<file path="src/rtl/uart_pkg.sv">
`default_nettype none
// +----------------------------------------------------------------------+
// | Module      : uart_pkg                                               |
// | Description : Shared constants, receiver state codes and helpers    |
// |               for the parametrised UART blocks.                      |
// | Revision    : 1.0  initial release                                   |
// +----------------------------------------------------------------------+
package uart_pkg;

   // Parity modes
   localparam int PAR_NONE = 0;
   localparam int PAR_ODD  = 1;
   localparam int PAR_EVEN = 2;

   // Receiver FSM state codes
   localparam logic [2:0] ST_IDLE   = 3'd0;
   localparam logic [2:0] ST_START  = 3'd1;
   localparam logic [2:0] ST_DATA   = 3'd2;
   localparam logic [2:0] ST_PARITY = 3'd3;
   localparam logic [2:0] ST_STOP   = 3'd4;

   // Width of a counter that must hold values 0..div-1
   function automatic int cnt_width(input int div);
      return (div < 2) ? 1 : $clog2(div);
   endfunction

endpackage : uart_pkg
`default_nettype wire

</file>
<file path="src/rtl/uart_baud_cnt.sv">
`default_nettype none
// +----------------------------------------------------------------------+
// | Module      : uart_baud_cnt                                          |
// | Description : Per-bit down-counter producing a mid-bit sample strobe |
// |               and a bit-end strobe. Reloads itself at bit end.       |
// | Revision    : 1.0  initial release                                   |
// +----------------------------------------------------------------------+
module uart_baud_cnt
   import uart_pkg::*;
#(
   parameter int CLK_DIV = 16
) (
   input  logic clk,
   input  logic rst_n,
   input  logic load,
   input  logic enable,
   output logic sample,
   output logic bit_end
);

   localparam int             c_cw     = cnt_width(CLK_DIV);
   localparam logic [c_cw-1:0] c_reload = c_cw'(CLK_DIV - 1);
   localparam logic [c_cw-1:0] c_mid    = c_cw'(CLK_DIV / 2);

   logic [c_cw-1:0] r_cnt;

   // Count down once per clk; reaching zero starts the next bit period
   always_ff @(posedge clk or negedge rst_n) begin
      if (!rst_n) begin
         r_cnt <= '0;
      end else if (load) begin
         r_cnt <= c_reload;
      end else if (enable) begin
         r_cnt <= (r_cnt == '0) ? c_reload : r_cnt - 1'b1;
      end
   end

   assign sample  = enable && !load && (r_cnt == c_mid);
   assign bit_end = enable && !load && (r_cnt == '0);

endmodule : uart_baud_cnt
`default_nettype wire

</file>
<file path="src/rtl/uart_rx_param.sv">
`default_nettype none
// +----------------------------------------------------------------------+
// | Module      : uart_rx_param                                          |
// | Description : Parametrised UART receiver with synchroniser, own baud |
// |               timing, parity/stop checking and a valid/ready holding |
// |               register with overrun flagging.                        |
// | Revision    : 1.0  initial release                                   |
// +----------------------------------------------------------------------+
module uart_rx_param
   import uart_pkg::*;
#(
   parameter int CLK_DIV     = 16,
   parameter int DATA_BITS   = 8,
   parameter int PARITY      = 0,
   parameter int STOP_BITS   = 1,
   parameter int SYNC_STAGES = 2
) (
   input  logic                 clk,
   input  logic                 rst_n,
   input  logic                 uart_din,
   output logic [DATA_BITS-1:0] rx_data,
   output logic                 rx_valid,
   input  logic                 rx_ready,
   output logic                 parity_err,
   output logic                 frame_err,
   output logic                 overrun,
   output logic                 rx_busy
);

   localparam logic [3:0]          c_data_bits = 4'(DATA_BITS);
   localparam logic                c_last_stop = 1'(STOP_BITS - 1);
   localparam int                  c_warm_w    = $clog2(SYNC_STAGES + 2);
   localparam logic [c_warm_w-1:0] c_warm_max  = c_warm_w'(SYNC_STAGES + 1);

   logic [SYNC_STAGES-1:0] r_sync;
   logic                   r_line_d;
   logic [c_warm_w-1:0]    r_warm;
   logic [2:0]             r_state;
   logic [3:0]             r_bit_cnt;
   logic                   r_stop_cnt;
   logic [DATA_BITS-1:0]   r_shift;
   logic                   r_perr;
   logic                   r_ferr;

   logic w_line;
   logic w_fall;
   logic w_load;
   logic w_enable;
   logic w_sample;
   logic w_bit_end;
   logic w_par_exp;
   logic w_done;
   logic w_accept;

   assign w_line = r_sync[SYNC_STAGES-1];

   // Synchroniser chain plus edge history; edges are only trusted once the
   // chain has been flushed with real pad values after reset, so a line that
   // is low at reset release is not mistaken for a start bit.
   always_ff @(posedge clk or negedge rst_n) begin
      if (!rst_n) begin
         r_sync   <= '1;
         r_line_d <= 1'b1;
         r_warm   <= '0;
      end else begin
         r_sync   <= {r_sync[SYNC_STAGES-2:0], uart_din};
         r_line_d <= w_line;
         if (r_warm != c_warm_max) begin
            r_warm <= r_warm + 1'b1;
         end
      end
   end

   assign w_fall   = (r_warm == c_warm_max) && r_line_d && !w_line;
   assign w_load   = (r_state == ST_IDLE) && w_fall;
   assign w_enable = (r_state != ST_IDLE);
   assign rx_busy  = (r_state != ST_IDLE);

   uart_baud_cnt #(
      .CLK_DIV (CLK_DIV)
   ) u_baud (
      .clk     (clk),
      .rst_n   (rst_n),
      .load    (w_load),
      .enable  (w_enable),
      .sample  (w_sample),
      .bit_end (w_bit_end)
   );

   generate
      if (PARITY == PAR_ODD) begin : g_par_odd
         assign w_par_exp = ~^r_shift;
      end else begin : g_par_even
         assign w_par_exp = ^r_shift;
      end
   endgenerate

   // Final stop sample completes the frame; the stop value seen now counts
   assign w_done   = (r_state == ST_STOP) && w_sample && (r_stop_cnt == c_last_stop);
   assign w_accept = rx_valid && rx_ready;

   // Frame FSM: start validation, data shift-in, parity and stop checking
   always_ff @(posedge clk or negedge rst_n) begin
      if (!rst_n) begin
         r_state    <= ST_IDLE;
         r_bit_cnt  <= '0;
         r_stop_cnt <= 1'b0;
         r_shift    <= '0;
         r_perr     <= 1'b0;
         r_ferr     <= 1'b0;
      end else begin
         case (r_state)
            ST_IDLE: begin
               if (w_fall) begin
                  r_state    <= ST_START;
                  r_bit_cnt  <= '0;
                  r_stop_cnt <= 1'b0;
                  r_perr     <= 1'b0;
                  r_ferr     <= 1'b0;
               end
            end
            ST_START: begin
               if (w_sample && w_line) begin
                  r_state <= ST_IDLE;
               end else if (w_bit_end) begin
                  r_state <= ST_DATA;
               end
            end
            ST_DATA: begin
               if (w_sample) begin
                  r_shift   <= {w_line, r_shift[DATA_BITS-1:1]};
                  r_bit_cnt <= r_bit_cnt + 1'b1;
               end
               if (w_bit_end && (r_bit_cnt == c_data_bits)) begin
                  r_bit_cnt <= '0;
                  r_state   <= (PARITY != PAR_NONE) ? ST_PARITY : ST_STOP;
               end
            end
            ST_PARITY: begin
               if (w_sample) begin
                  r_perr <= (w_line != w_par_exp);
               end
               if (w_bit_end) begin
                  r_state <= ST_STOP;
               end
            end
            ST_STOP: begin
               if (w_sample) begin
                  if (!w_line) begin
                     r_ferr <= 1'b1;
                  end
                  if (r_stop_cnt == c_last_stop) begin
                     r_state <= ST_IDLE;
                  end else begin
                     r_stop_cnt <= 1'b1;
                  end
               end
            end
            default: begin
               r_state <= ST_IDLE;
            end
         endcase
      end
   end

   // Holding register: load on completion if empty or being drained, else drop
   always_ff @(posedge clk or negedge rst_n) begin
      if (!rst_n) begin
         rx_data    <= '0;
         rx_valid   <= 1'b0;
         parity_err <= 1'b0;
         frame_err  <= 1'b0;
         overrun    <= 1'b0;
      end else begin
         overrun <= 1'b0;
         if (w_done) begin
            if (!rx_valid || w_accept) begin
               rx_data    <= r_shift;
               parity_err <= r_perr;
               frame_err  <= r_ferr || !w_line;
               rx_valid   <= 1'b1;
            end else begin
               overrun <= 1'b1;
            end
         end else if (w_accept) begin
            rx_valid <= 1'b0;
         end
      end
   end

endmodule : uart_rx_param
`default_nettype wire
</file>
<file path="config.mk">
export PLATFORM = ihp-sg13g2
export DESIGN_NAME = uart_rx_param
export DESIGN_NICKNAME = d
export VERILOG_FILES = /design/src/rtl/uart_pkg.sv /design/src/rtl/uart_baud_cnt.sv /design/src/rtl/uart_rx_param.sv
export SDC_FILE = /design/constraint.sdc
export NUM_CORES = 1
export LEC_CHECK = 0
export ABC_CLOCK_PERIOD_IN_PS = 1500
export BUFFER_PORTS_ARGS = -buffer_cell sg13g2_buf_2
export CAP_MARGIN = 0
export CORE_UTILIZATION = 57
export CTS_CLUSTER_SIZE = 4
export DETAILED_ROUTE_END_ITERATION = 10
export PLACE_DENSITY = 0.86
export SLEW_MARGIN = 20
export SYNTH_ARGS = -nofsm -noshare
export SYNTH_HDL_FRONTEND = slang
export SYNTH_SLANG_ARGS = --single-unit
</file>
<file path="constraint.sdc">
create_clock -name clk -period 1.5 [get_ports clk]
set_input_delay 0.225 -clock clk [delete_from_list [all_inputs] [get_ports clk]]
set_output_delay 0.225 -clock clk [all_outputs]
set_load 0.01 [all_outputs]
</file>
==> flow_metrics.py <==
metrics = {
    "clocking": {
        "cts.htree.levels": 3,
        "postCtsResizedCells": 0,
        "root_buffer": "buf_4",
        "cts_inserted_buffers": 9,
        "ctsHoldBuffers": 0,
        "worstSkewPairLatency_ns": 0.23,
        "cts_tree": "built",
        "cts_setup_buffers": 0,
        "clock_path_buffers": 2,
        "clock_sinks": 38,
        "clk_pin_slew_ns": 0.04,
    },
    "timing": {
        "max_slew_margin_pct": 88.3,
        "clock.fmax_mhz": 754,
        "slew_viol_final": 0,
        "fin_crit_sh_pct": 88.4,
        "setup_viol": 0,
        "final-hold-violation-count": 0,
        "tightest_slew_ns": 0.293,
        "hold_ws_ns": 0.105,
        "period_minus_slack_ns": 1.33,
        "fin_skew_ns": 0.00483,
        "rsz0062_at_grt": "false",
        "final.setup.tns_ns": 0,
        "drv_fanout": 0,
    },
    "placed_design": {
        "place_area_um2": 3350,
        "dp_hpwl_um": 3460,
        "port_buffers": 16,
        "place_congestion": 0.484,
    },
    "synthesis": {
        "seq_area_frac_synth_pct": 59.1,
        "synth_area_leaders": "dfrbpq_1 (59%), mux2_1 (11%), o21ai_1 (3.7%)",
        "syn-instance-count": 153,
        "syn-cell-area_um2": 3150,
        "netlist-cell-type-count": 29,
        "synth_top_cell_by_area": "dfrbpq_1",
        "synth_top_area_share_pct": 59.1,
        "syn_avg_cell_area_um2": 20.6,
        "yosysWarnings": 1,
        "syn_nets": 157,
        "ys_seq_elements": 38,
    },
    "cells_and_area": {
        "multi_input_area_um2": 1190,
        "regArea_um2": 1860,
        "final_common_cell": "dfrbpq_1",
        "layout-drive-gt1-share_pct": 17.9,
        "final_util_pct": 65.7,
        "area_delta_synth_final_pct": 10.8,
        "nFillCells": 269,
        "final_cell_mix": "dfrbpq_1 (38), mux2_1 (19), buf_2 (18)",
        "final_nets": 194,
        "fin_area_um2": 3490,
        "num_antenna_cells": 0,
    },
    "worst_setup_path": {
        "path_cells": "nor3_2 -> and2_1 -> nand3_1 -> nor2b_1 -> buf_2 -> mux2_1",
        "rrSetupSlack_ns": 0.17,
        "crit_type": "flip-flop to flip-flop",
        "critPathRequiredTime_ns": 1.61,
        "r2r-start": "u_baud.r_cnt[0]",
        "cp-endpoint": "frame_err",
        "rr_worst_depth": 6,
        "path_max_fanout": 8,
        "r2r-end": "frame_err",
        "arrival_ns": 1.43,
        "cp_slowest_stage_delay_ns": 0.24,
        "crit_path_start_kind": "flip-flop",
        "cp_slowest_cell": "dfrbpq_1",
        "startpoint": "u_baud.r_cnt[0]",
        "critPathCaptureType": "flip-flop",
    },
    "die": {
        "rows": 19,
        "io_pins": 17,
        "taps": 0,
        "die-area_um2": 11900,
        "core_region_area_um2": 5310,
        "dieWidth_um": 109,
        "initial_core_util_pct": 59.3,
        "die_h_um": 109,
    },
    "global_route": {
        "antenna_found_initial": 0,
        "grt_pass1_vias": 1183,
        "grt_start_max_net_pins": 9,
        "grt_pass1_wl_um": 7400,
        "grt.overflow.total": 0,
        "grt_use_total_pct": 5.74,
    },
    "route": {
        "drc": 0,
        "first_pass_iters": 4,
        "wl_per_cell_um": 24.2,
        "drtIter0Drc": 69,
        "routed_wl_um": 4610,
        "wl_metal2_um": 2550,
        "dr_total_vias": 1182,
        "wl_metal3_um": 1890,
        "metal4_length_um": 164,
        "vias_per_cell": 6.22,
        "ant_nets": 0,
    },
    "pwr": {
        "leakage_nw": 131,
        "ir_worst_vdd_uv": 5990,
        "powerDensity_nw_per_um2": 706,
        "totalPowerFinal_mw": 2.46,
    },
    "worst_hold_path": {
        "min_path_type": "input pin to flip-flop",
    },
    "status": {
        "status": "finished clean",
    },
    "run": {
        "max_cap_violations": 0,
    },
}
synthesized netlist by cell type:
master / count
nor4_1: 1
nor2_1: 8
nand4_1: 2
a21o_1: 1
buf_1: 1
nand3_1: 5
a21oi_1: 7
nand2b_1: 6
nor2b_1: 4
xnor2_1: 6
nor4_2: 1
or3_1: 1
o21ai_1: 13
nand2_1: 9
buf_8: 1
buf_4: 1
inv_4: 1
a22oi_1: 2
or2_2: 1
nand3b_1: 3
xor2_1: 2
dfrbpq_1: 38
mux2_1: 19
or3_2: 2
inv_1: 8
nor3_1: 3
nor3_2: 2
or2_1: 2
and2_1: 3
state kept, by name (all words and copies together) (netlist names):
signal        count
frame_err         1
overrun           1
parity_err        1
r_bit_cnt         4
r_ferr            1
r_line_d          1
r_perr            1
r_shift           8
r_state           3
r_sync            2
r_warm            2
rx_data           8
rx_valid          1
u_baud.r_cnt      4
power by group:
part           internal [mW]  total [mW]  switching, mW
Sequential              1.53        1.63          0.100
Clock                  0.223       0.441          0.217
Combinational          0.170       0.393          0.223
metrics by stage:
step                worst slack, ns  std cells
floorplan                     0.373        153
finish                        0.174        190
global route                 0.0668        190
detailed placement            0.191        179
CTS                           0.177        190
global placement              0.246        179
area by class of cell:
type / count / share of cell area [%]
Timing Repair Buffer: 29 / 6.97
Multi-Input combinational cell: 103 / 34.0
Sequential cell: 38 / 53.4
Clock inverter: 2 / 0.312
Clock buffer: 9 / 3.75
Inverter: 9 / 1.56
how the worst min path moves through the flow:
| stage | from | end | slack (ns) | cells after the start |
|---|---|---|---|---|
| final | uart_din | r_sync[0] | 0.11 | 2 |
| after global routing | uart_din | r_sync[0] | 0.08 | 2 |
| after CTS | uart_din | r_sync[0] | 0.10 | 2 |
| after detailed placement | r_sync[0] | r_sync[1] | 0.18 | 0 |
| after global placement | r_sync[0] | r_sync[1] | 0.19 | 0 |
| after floorplan | r_sync[0] | r_sync[1] | 0.18 | 0 |
metal layers:
metal / track usage [%] / part of all wire [%] / vias up
Metal5: 0 / 0 / -
Metal2: 15.8 / 55 / 516
Metal1: - / - / 638
Metal3: 7.99 / 41 / 28
Metal4: 0.282 / 3.6 / 0
logic make-up (layout without fill, tap and decap cells):
group	count (synthesis)	in the layout	share of synthesized area [%]
DFF	38	38	59.1
AOI/OAI and AO/OA	23	23	6.86
buffers and inverters	12	49	3.17
xor gates and xnor gates	8	8	3.69
muxes	19	19	11.0
and+or+nand+nor	53	53	16.2
critical path: cells and delay by family, from the launching register on:
family / cells / cell delay (ns)
simple gates: 4 / 0.58
flops: 1 / 0.24
buf+inv: 1 / 0.20
mux: 1 / 0.20
(Power assumes the default switching activity.)
